==> src/rtl/handshake_skid.sv <==
// Full register slice for a valid/ready stream: output register plus one skid word.
// Every handshake output comes from a flop, so neither timing direction passes through.
module handshake_skid #(
   parameter int DATA_W = 8,
   parameter int CNT_W  = 16
) (
   input  logic              clk,
   input  logic              rst,
   input  logic              d_valid_i,
   input  logic [DATA_W-1:0] d_data_i,
   output logic              d_ready_o,
   output logic              s_valid_o,
   output logic [DATA_W-1:0] s_data_o,
   input  logic              s_ready_i,
   output logic [1:0]        level_o,
   output logic [CNT_W-1:0]  in_cnt_o,
   output logic [CNT_W-1:0]  out_cnt_o,
   output logic              proto_err_o
);

   typedef enum logic [1:0] {
      EMPTY = 2'd0,
      BUSY  = 2'd1,
      FULL  = 2'd2
   } state_t;

   state_t            state;
   logic [DATA_W-1:0] out_r;
   logic [DATA_W-1:0] skid_r;
   logic              stall_q;
   logic [DATA_W-1:0] stall_data_q;
   logic              in_xfer;
   logic              out_xfer;

   assign in_xfer  = d_valid_i & d_ready_o;
   assign out_xfer = s_valid_o & s_ready_i;
   assign s_data_o = out_r;
   assign level_o  = state;

   always_ff @(posedge clk) begin
      if (rst) begin
         state        <= EMPTY;
         out_r        <= '0;
         skid_r       <= '0;
         s_valid_o    <= 1'b0;
         d_ready_o    <= 1'b0;
         in_cnt_o     <= '0;
         out_cnt_o    <= '0;
         proto_err_o  <= 1'b0;
         stall_q      <= 1'b0;
         stall_data_q <= '0;
      end else begin
         // Ready is 1 in every state but FULL; it only rises here after reset.
         d_ready_o <= 1'b1;
         case (state)
            EMPTY: begin
               if (in_xfer) begin
                  out_r     <= d_data_i;
                  s_valid_o <= 1'b1;
                  state     <= BUSY;
               end
            end
            BUSY: begin
               if (in_xfer && out_xfer) begin
                  out_r <= d_data_i;
               end else if (in_xfer) begin
                  skid_r    <= d_data_i;
                  d_ready_o <= 1'b0;
                  state     <= FULL;
               end else if (out_xfer) begin
                  s_valid_o <= 1'b0;
                  state     <= EMPTY;
               end
            end
            FULL: begin
               if (out_xfer) begin
                  out_r <= skid_r;
                  state <= BUSY;
               end else begin
                  d_ready_o <= 1'b0;
               end
            end
            default: begin
               s_valid_o <= 1'b0;
               state     <= EMPTY;
            end
         endcase

         if (in_xfer)  in_cnt_o  <= in_cnt_o + 1'b1;
         if (out_xfer) out_cnt_o <= out_cnt_o + 1'b1;

         // A word offered while not ready must be re-offered unchanged on the next edge.
         stall_q      <= d_valid_i & ~d_ready_o;
         stall_data_q <= d_data_i;
         if (stall_q && (!d_valid_i || d_data_i != stall_data_q))
            proto_err_o <= 1'b1;
      end
   end

endmodule

==> config.mk <==
export PLATFORM = asap7
export DESIGN_NAME = handshake_skid
export DESIGN_NICKNAME = d
export VERILOG_FILES = /design/src/rtl/handshake_skid.sv
export SDC_FILE = /design/constraint.sdc
export NUM_CORES = 1
export LEC_CHECK = 0
export ABC_AREA = 1
export BUFFER_PORTS_ARGS = -buffer_cell BUFx2_ASAP7_75t_R
export CAP_MARGIN = 20
export CORE_MARGIN = 1
export CORE_UTILIZATION = 50
export CORNER = TC
export CTS_CLUSTER_SIZE = 10
export DETAILED_ROUTE_END_ITERATION = 10
export GPL_TIMING_DRIVEN = 0
export MAX_ROUTING_LAYER = M5
export PLACE_DENSITY_LB_ADDON = 0.3
export REMOVE_ABC_BUFFERS = 1
export SYNTH_ARGS = -nofsm -noshare
export SYNTH_HDL_FRONTEND = slang
export SYNTH_SLANG_ARGS = --single-unit
==> constraint.sdc <==
# times in ps, capacitances in fF
create_clock -name clk -period 640 [get_ports clk]
set_input_delay 128 -clock clk [delete_from_list [all_inputs] [get_ports clk]]
set_output_delay 128 -clock clk [all_outputs]
set_load 5 [all_outputs]
==> summary.md, run 1 <==
| Metric | Value |
|---|---|
| Finished Layout Cells | `roughly 490` |
| Async set-reset flop share out of synthesis | `0` |
| Core Rows | `34` |
| DR WL/cell | `1.39 microns` |
| CTS Buffer Depth | `2` |
| Final std cell area, no fill | `51.7 sq um` |
| Clock Pin Slew Worst Setup and Hold Paths | `35 ps` |
| Final nets | `424` |
| H-tree depth | `3` |
| Die Wd | `11.5 microns` |
| IO Pins | `57` |
| Final hold vios | `0` |
| Routed wl M4 | `slightly above 30 microns` |
| Sink Count | `62` |
| Crit-path slowest cell | `DFFHQNx1` |
| # resized after CTS | `0` |
| RSZ-0062 raised after global routing | `no` |
| Slew headroom | `0.446` |
| Cell variety after synth | `30` |
| Core Box Area | `86.3 sq um` |
| Hold-fix buffers, CTS | `0` |
| Crit path from | `out_cnt_o[10]` |
| Number of global-route vias before repair | `around 2800` |
| Main synth FF type | `DFFHQNx1` |
| Worst Path Arrival | `~190 ps` |
| Largest net degree at the start of global routing | `29` |
| Die area | `around 130 sq um` |
| Antenna diodes | `0` |
| DRT antenna net count | `0` |
| CP Class | `reg2out` |
| Reg-to-reg startpoint | `level_o[1]` |
| Layout area overhead | `15.6%` |
| Outcome | `finished clean` |
| Place WS | `270 ps` |
| VDD IR max | `between 0.002 and 0.0025 V` |
| Post-Route Setup TNS | `0 ps` |
| Crit path required time | `512 ps` |
| Placed Area | `49.8 sq um` |
| Final setup vio count | `0` |
| Crit-path cells | `INVx1 > BUFx2` |
| PortBufs | `56` |
| Delay-heaviest family, CP | `flip-flops` |
| Cells after DPL | `roughly 470` |
| Hold slack | `51.5 ps` |
| Synth Instances | `between 300 and 400` |
| Cell taking the most area after synthesis | `DFFHQNx1` |
| Vias per inst | `5.79` |
| Sequential fraction of the synthesis area | `0.404` |
| Hold path depth | `1` |
| Total power | `between 0.3 and 0.4 mW` |
| Crit end category | `primary output` |
| Die height | `11.5 microns` |
| Worst Setup Start Kind | `flop` |
| Yosys reg bits | `62` |
| Post-Route WL | `between 600 and 700 microns` |
| Stages on the worst setup path | `2` |
| Min-delay src | `s_data_o[7]` |
| Layout Skew | `6.97 ps` |
| Hold Path Class | `reg2reg` |
| Final min period | `322 ps` |
| Syn Area/Cell | `0.126 sq um` |
| Crit share post-route | `0.503` |
| Max-cap viol count | `0` |
| Synth top area share | `0.404` |
| Gr usage total | `0.0849` |
| First-pass GRT wire length | `between 1000 and 1500 microns` |
| CP max FO | `4` |
| Drt pass-1 iters | `2` |
| Warnings from Yosys | `1` |
| Max Slew Vio Count | `0` |
| WP buf/inv | `2` |
| Initial core utilization | `0.519` |
| Worst Setup Slack, final | `around 320 ps` |
| CTS tree | `done` |
| Largest cells by area after synthesis | `DFFHQNx1 40%, NOR2x1 9.0%, NAND2x1 7.0%` |
| Gp weighted congestion | `0.538` |
| M2 WL | `301 microns` |
| Fin util | `0.600` |
| Post-CTS setup buffer count | `0` |
| Clock root buffer | `BUFx2` |
| Crit-path max cell delay | `between 70 and 80 ps` |
| PD cells | `between 6000 and 7000 nW/um^2` |
| Syn Std Cell Area | `44.8 sq um` |
| FF-to-FF path depth | `5` |
| Routed wl M3 | `307 microns` |
| Fill cells | `511` |
| Skew-Pair Late Insertion Delay | `62 ps` |
| Slew @ Worst Pin | `177 ps` |
| Drt initial violations | `39` |
| DRC viols | `0` |
| GR Overflow Total | `0` |
| CTS Buf Count | `9` |
| Hpwl dp | `513 microns` |
| Vias | `2808` |
| Leak Pwr | `44.2 nW` |
| Share of layout cells above drive strength 1 | `0.300` |
| FMAX | `about 3.1 GHz` |
-- logic make-up (layout without fill, tap and decap cells) --
| family | count (synthesis) | in the layout | share of synthesized area |
|---|---|---|---|
| AOI/OAI and AO/OA | 74 | 74 | 0.185 |
| xor gates and xnor gates | 8 | 8 | 0.0287 |
| buffers and inverters | 82 | 145 | 0.105 |
| DFF | 62 | 62 | 0.404 |
| and+or+nand+nor | 128 | 128 | 0.278 |
-- path summary, 6_finish.rpt --
path	end	slack [ps]
worst max-delay path	out_cnt_o[10]	318
worst min-delay path	s_data_o[7]	51
worst max register to register	s_data_o[3]	339
worst min register to register	s_data_o[7]	51
-- cell usage in the layout (no fill, tap or decap), types with 5 or more instances in the layout --
cell,count
NOR2x1,46
INVx1,66
AOI21x1,20
DFFHQNx1,62
XOR2x2,6
BUFx2,67
AND3x1,16
NAND3x1,5
NAND2x2,5
OA211x2,12
AND2x2,5
NAND2x1,36
NOR2x2,6
AO21x1,15
OAI21x1,19
OA21x2,6
-- sequential cells by signal (all words and copies together) (netlist names) --
register / count
out_cnt_o: 16
stall_q: 1
s_valid_o: 1
proto_err_o: 1
d_ready_o: 1
s_data_o: 8
level_o: 2
stall_data_q: 8
skid_r: 8
in_cnt_o: 16
-- synthesized netlist by cell type (2+ instances only) --
library cell / n
AND2x2: 5
AND3x1: 16
AND4x1: 2
AO21x1: 15
AOI21x1: 20
BUFx2: 4
BUFx6f: 3
DFFHQNx1: 62
INVx1: 67
INVx2: 2
INVx4: 2
NAND2x1: 36
NAND2x2: 5
NAND3x1: 5
NOR2x1: 46
NOR2x2: 6
OA211x2: 12
OA21x2: 6
OAI21x1: 19
OR2x2: 2
OR3x1: 4
XNOR2x2: 2
XOR2x2: 6
-- power breakdown --
group / internal [mW] / switching (mW) / leakage [nW] / total (mW)
clock: 0.0548 / 0.0407 / 2.52 / 0.0955
sequential: 0.135 / 0.00967 / 13.7 / 0.144
combinational: 0.0303 / 0.0557 / 27.9 / 0.0860
total: 0.220 / 0.106 / 44.2 / 0.326
-- layout make-up --
class                      count  area (sq um)  area share
multi-input combinational    210          22.0       0.425
clock buffer                  16          1.97      0.0380
tap                           68          1.98      0.0383
sequential                    62          18.1       0.349
timing repair buffer          57          4.40      0.0851
inverter                      72          3.31      0.0640
-- per-layer routing --
metal	part of all wire	GRT usage
M2	0.45	0.147
M3	0.46	0.125
M4	0.046	0.0192
M5	0.048	0.0286
M6	0	-
M7	0	-
-- worst reg2reg max path: cells and delay by family, from the launching register on --
| family | cells | stage delay, ps |
|---|---|---|
| compound gates | 3 | 140 |
| buf+inv | 1 | 19 |
| flops | 1 | 78 |
| simple gates | 1 | 49 |
Note: power is estimated with default switching activity, not from simulation.
==> run 2: changes to the inputs <==
Clock period 640 ps to 300 ps, I/O delays scaled along.
==> summary.md, run 2 (synthesis gave the netlist of run 1 again) <==
| Metric | Value |
|---|---|
| Drt pass-1 iters | `2 (unchanged)` |
| Psw | `0.226 mW (+110%)` |
| Crit path required time | `345 ps (-167 ps)` |
| Vias | `2799 (-0.32%)` |
| Internal cell power | `0.469 mW (+110%)` |
| Hold Path Class | `in2reg` |
| Outcome | `finished clean` |
| Gr usage total | `0.0849 (unchanged)` |
| Leak Pwr | `44.2 nW (about the same)` |
| Fill cells | `510 (-0.20%)` |
| Biggest regs | `in_cnt_o x16, out_cnt_o x16` |
| DRT antenna net count | `0 (unchanged)` |
| Max-cap viol count | `0 (unchanged)` |
| VDD IR max | `0.00488 V (+110%)` |
| Slew headroom | `0.658 (+0.212)` |
| H-tree depth | `3 (unchanged)` |
| Largest net degree at the start of global routing | `29 (unchanged)` |
| Crit share post-route | `0.865` |
| PD cells | `13400 nW/um^2 (+110%)` |
| FMAX | `3.85 GHz` |
| Placed Area | `49.8 sq um (unchanged)` |
| IO Pins | `57 (unchanged)` |
| GR Overflow Total | `0 (unchanged)` |
| Sequential share of power | `0.443 (about the same)` |
| Most common cell after layout, fill and taps aside | `BUFx2` |
| CTS Buf Count | `9 (unchanged)` |
| WP buf/inv | `1 (-1)` |
| Sink Count | `62 (unchanged)` |
| Net Sw Frac | `0.325 (about the same)` |
| CTS Buffer Depth | `2 (unchanged)` |
| Worst Path Arrival | `304 ps (+110 ps)` |
| Max Slew Vio Count | `0 (unchanged)` |
| Clk pwr share | `0.293 (about the same)` |
| CP Class | `reg2reg` |
| Number of global-route vias before repair | `2768 (unchanged)` |
| # resized after CTS | `1 (+1)` |
| CTS tree | `done` |
| Core Box Area | `86.3 sq um (unchanged)` |
| Die area | `131 sq um (unchanged)` |
| DRC viols | `0 (unchanged)` |
| Worst Setup Start Kind | `flop` |
| Final hold vios | `0 (unchanged)` |
| Clock root buffer | `BUFx2` |
| Final std cell area, no fill | `51.8 sq um (about the same)` |
| Vias per inst | `5.77 (-0.32%)` |
| Die Wd | `11.5 microns (unchanged)` |
| Skew-Pair Late Insertion Delay | `62 ps (about the same)` |
| Slew @ Worst Pin | `109 ps (-68.0 ps)` |
| Worst reg-to-reg setup slack | `40 ps (-299 ps)` |
| Final nets | `424 (unchanged)` |
| Gp weighted congestion | `0.538 (unchanged)` |
| First-pass GRT wire length | `1140 microns (unchanged)` |
| Clock Pin Slew Worst Setup and Hold Paths | `30 ps (-5 ps)` |
| Initial core utilization | `0.519 (unchanged)` |
| RSZ-0062 raised after global routing | `no` |
| Crit-path max cell delay | `78 ps (+6 ps)` |
| DR WL/cell | `1.38 microns (-0.15%)` |
| PortBufs | `56 (unchanged)` |
| Antenna diodes | `0 (unchanged)` |
| Share of layout cells above drive strength 1 | `0.302 (+0.00240)` |
| Delay-heaviest family, CP | `compound AO/OA/AOI/OAI gates` |
| Final setup vio count | `0 (unchanged)` |
| Hpwl dp | `513 microns (unchanged)` |
| Layout Skew | `6.97 ps (-0.000180 ps)` |
| Hold slack | `22.9 ps (-28.6 ps)` |
| Combinational group share of total power | `0.264 (about the same)` |
| Crit end category | `flop` |
| Final min period | `260 ps` |
| Die height | `11.5 microns (unchanged)` |
| Post-CTS setup buffer count | `0 (unchanged)` |
| Crit-path cells | `NOR2x2 > INVx1 > AO21x2 > OAI21x1 > AOI21x1` |
| Core Rows | `34 (unchanged)` |
| Drt initial violations | `39 (unchanged)` |
| Crit-path slowest cell | `DFFHQNx1` |
| CP max FO | `17 (+13)` |
| Post-Route WL | `671 microns (-0.15%)` |
| Most frequent cells in the layout | `67 x BUFx2, 66 x INVx1, 62 x DFFHQNx1` |
| Hold-fix buffers, CTS | `0 (unchanged)` |
| Layout area overhead | `15.6% (about the same)` |
==> run 2: cell types whose count changed in the layout (fill, tap and decap cells not counted) <==
cell and change:
AO21x1 -1, AO21x2 +1
==> run 2: layer usage <==
| layer | share of wire | wire length [microns] | track usage |
|---|---|---|---|
| M3 | 0.46 | 307 | 0.125 |
| M6 | 0 | 0 | - |
| M4 | 0.045 | 30 | 0.0192 |
| M5 | 0.048 | 32 | 0.0286 |
| M2 | 0.45 | 301 | 0.147 |
| M7 | 0 | 0 | - |
==> run 2: layout make-up <==
cell class | instances | area, sq um | share of cell area
tap | 68 | 1.98 | 0.0383
clock buffer | 16 | 1.97 | 0.0380
inverter | 72 | 3.31 | 0.0639
multi-input combinational | 210 | 22.0 | 0.425
sequential | 62 | 18.1 | 0.349
timing repair buffer | 57 | 4.40 | 0.0851
==> run 2: stage by stage <==
stage	utilization	worst slack [ps]	power, mW	TNS (ps)	cells
3_3_place_gp	0.573	-130	0.505	-5129	468
6_report	0.600	40.4	0.695	0	485
4_1_cts	0.600	38.9	0.700	0	485
2_1_floorplan	-	-4.48	0.466	-4.48	344
5_1_grt	0.600	30.9	0.717	0	485
3_5_place_dp	0.577	-2.34	0.505	-15.4	469
==> run 2: worst paths after layout <==
check        cells after the start     endpoint   startpoint
max                              5  s_data_o[3]   level_o[1]
min                              2      stall_q    d_valid_i
max reg2reg                      5  s_data_o[3]   level_o[1]
min reg2reg                      1  s_data_o[7]  s_data_o[7]
==> run 2: worst reg2reg max path, stage by stage (launching register included) <==
cell      delay, ps
DFFHQNx1         78
NOR2x2           49
INVx1            20
AO21x2           60
OAI21x1          23
AOI21x1          15
==> run 2: power groups by stage <==
stage                     Clock [mW]  Combinational [mW]  Sequential [mW]
after floorplan                    0               0.148            0.318
after global placement             0               0.185            0.319
after detailed placement           0               0.185            0.320
after CTS                      0.206               0.185            0.308
after global routing           0.215               0.193            0.309
final                          0.204               0.183            0.308
==> run 3: changes to the inputs <==
Settings changed: ABC_AREA 1 to not set, CTS_BUF_LIST set to BUFx2_ASAP7_75t_R.
==> summary.md, run 3 <==
| Metric | Value |
|---|---|
| Layout Skew | `5.73 ps (-1.23 ps)` |
| Crit path required time | `240 ps (-105 ps)` |
| Post-Route Setup TNS | `0 ps (unchanged)` |
| Async set-reset flop share out of synthesis | `0 (unchanged)` |
| Largest net degree at the start of global routing | `44 (+52%)` |
| Syn Area/Cell | `0.126 sq um (-0.47%)` |
| Final hold vios | `0 (unchanged)` |
| Worst Path Arrival | `232 ps (-72 ps)` |
| PortBufs | `56 (unchanged)` |
| Gp weighted congestion | `0.569 (+5.8%)` |
| CP Class | `reg2out` |
| Yosys reg bits | `62 (unchanged)` |
| Syn Std Cell Area | `45.1 sq um (+0.65%)` |
| CTS Buffer Depth | `2 (unchanged)` |
| Gr usage total | `0.101 (+0.0164)` |
| Number of global-route vias before repair | `3150 (+14%)` |
| FF-to-FF path depth | `4 (-1)` |
| Hold-fix buffers, CTS | `0 (unchanged)` |
| Top-count cell post-synth | `DFFHQNx1` |
| Biggest regs | `in_cnt_o x16, out_cnt_o x16` |
| Hold Path Class | `in2reg` |
| Warnings from Yosys | `1 (unchanged)` |
| Outcome | `finished clean` |
| Placed Area | `49.7 sq um (about the same)` |
| Final std cell area, no fill | `51.1 sq um (-1.4%)` |
| Slew @ Worst Pin | `154 ps (+44.6 ps)` |
| Drt initial violations | `77 (+97%)` |
| Most frequent cells in the layout | `66 x BUFx2, 60 x DFFHQNx1, 54 x INVx1` |
| Stages on the worst setup path | `2 (-3)` |
| Delay-heaviest family, CP | `buffers and inverters` |
| First-pass GRT wire length | `1380 microns (+21%)` |
| Synth Instances | `358 (+1.1%)` |
| Worst Setup Slack, final | `8.04 ps (-32.3 ps)` |
| CTS tree | `done` |
| Die area | `132 sq um (+0.52%)` |
| Largest cells by area after synthesis | `DFFHQNx1 40%, OR3x1 6.0%, INVx1 5.6%` |
| Worst Setup Start Kind | `flop` |
| Max-cap viol count | `0 (unchanged)` |
| Initial core utilization | `0.519 (about the same)` |
| Most common cell after layout, fill and taps aside | `BUFx2` |
| Main synth FF type | `DFFHQNx1` |
| Share of layout cells above drive strength 1 | `0.310 (+0.00777)` |
| Antenna diodes | `0 (unchanged)` |
| Fin util | `0.589 (-0.0115)` |
| Final min period | `292 ps (+32.3 ps)` |
| Hold slack | `20.5 ps (-2.40 ps)` |
| Hpwl dp | `587 microns (+15%)` |
| Crit-path max cell delay | `81 ps (+3 ps)` |
| Most common library cells after synthesis | `62 x DFFHQNx1, 58 x INVx1, 31 x OR3x1` |
| Clock root buffer | `BUFx2` |
| Clock Pin Slew Worst Setup and Hold Paths | `32 ps (+2 ps)` |
| Vias per inst | `6.97 (+21%)` |
| Synth top area share | `0.401 (-0.00261)` |
| CTS Buf Count | `9 (unchanged)` |
| Cells after DPL | `464 (-1.1%)` |
| Finished Layout Cells | `481 (-0.82%)` |
| Max Slew Vio Count | `0 (unchanged)` |
| Post-Route WL | `827 microns (+23%)` |
| Drt pass-1 iters | `4 (+2)` |
| DRC viols | `0 (unchanged)` |
| Cell taking the most area after synthesis | `DFFHQNx1` |
| Place WS | `-98.0 ps (-95.7 ps)` |
| PD cells | `8760 nW/um^2 (-35%)` |
| Crit-path cells | `INVx3 > BUFx2` |
| VDD IR max | `0.00240 V (-51%)` |
| Hold path depth | `2 (unchanged)` |
| CP max FO | `20 (+3)` |
| DR WL/cell | `1.72 microns (+24%)` |
| RSZ-0062 raised after global routing | `no` |
| Leak Pwr | `44.8 nW (+1.4%)` |
| Total power | `0.447 mW (-36%)` |
| Die Wd | `11.5 microns (+0.26%)` |
| WP buf/inv | `2 (+1)` |
| FMAX | `3.43 GHz (-11%)` |
| Core Rows | `34 (unchanged)` |
| Die height | `11.5 microns (+0.26%)` |
| Final setup vio count | `0 (unchanged)` |
| Crit end category | `primary output` |
| DRT antenna net count | `0 (unchanged)` |
| H-tree depth | `3 (unchanged)` |
| IO Pins | `57 (unchanged)` |
| Crit-path slowest cell | `DFFHQNx1` |
| Final nets | `420 (-0.94%)` |
| Sink Count | `62 (unchanged)` |
| Skew-Pair Late Insertion Delay | `62 ps (about the same)` |
| GR Overflow Total | `0 (unchanged)` |
| Crit share post-route | `0.973 (+0.108)` |
| Sequential fraction of the synthesis area | `0.401 (-0.00261)` |
| Slew headroom | `0.519 (-0.139)` |
| Cell variety after synth | `31 (+3.3%)` |
| Vias | `3353 (+20%)` |
| Core Box Area | `86.8 sq um (+0.57%)` |
| Layout area overhead | `13.3%` |
-- run 3: cell types whose count changed after synthesis, sizes merged, moves of 9 or more --
cell / previous run / this run
OR4: 0 / 21
INV: 72 / 59
OR5: 0 / 9
OR3: 4 / 31
AND5: 0 / 10
NOR2: 52 / 14
NAND2: 41 / 6
-- run 3: area by class of cell --
type | count | area (sq um)
Clock buffer | 10 | 0.729
Clock inverter | 6 | 0.379
Fill cell | 483 | 35.7
Inverter | 59 | 2.67
Multi-Input combinational cell | 219 | 23.0
Sequential cell | 62 | 18.1
Tap cell | 68 | 1.98
Timing Repair Buffer | 57 | 4.20
-- run 3: worst reg2reg max path, stage delays in order (launching register included) --
cell,delay (ps)
DFFHQNx1,67
OR4x1,51
OR3x1,57
OR5x1,59
OA211x2,39
-- run 3: cell families after synthesis --
family | share of synthesized area
simple gates | 0.292
buf+inv | 0.0886
compound gates | 0.190
flops | 0.401
xor+xnor | 0.0285
-- run 3: timing repair --
| action | 4_1_cts | 5_1_grt |
|---|---|---|
| setup buffers | 1 | 0 |
| setup endpoints to repair | 35 | 1 |
| gates resized for setup | 6 | 1 |
-- run 3: worst paths after layout --
| check | from | endpoint | slack (ps) |
|---|---|---|---|
| hold reg to reg | stall_q | proto_err_o | 56 |
| setup / recovery | level_o[0] | level_o[0] | 8 |
| hold / removal | d_data_i[3] | stall_data_q[3] | 21 |
| setup reg to reg | in_cnt_o[1] | in_cnt_o[13] | 24 |
-- run 3: power breakdown --
group | switching, mW | internal, mW | leakage [nW]
Combinational | 0.0355 | 0.0235 | 30.0
Sequential | 0.00797 | 0.252 | 13.8
Clock | 0.0894 | 0.0389 | 1.04
-- run 3: routing by layer --
metal	routed length, microns	GRT usage	part of all wire	up-vias
M6	0	-	0	0
M7	0	-	0	-
M5	33	0.0326	0.040	0
M4	67	0.0168	0.081	42
M2	345	0.190	0.42	1744
M1	-	-	-	1371
M3	381	0.143	0.46	196
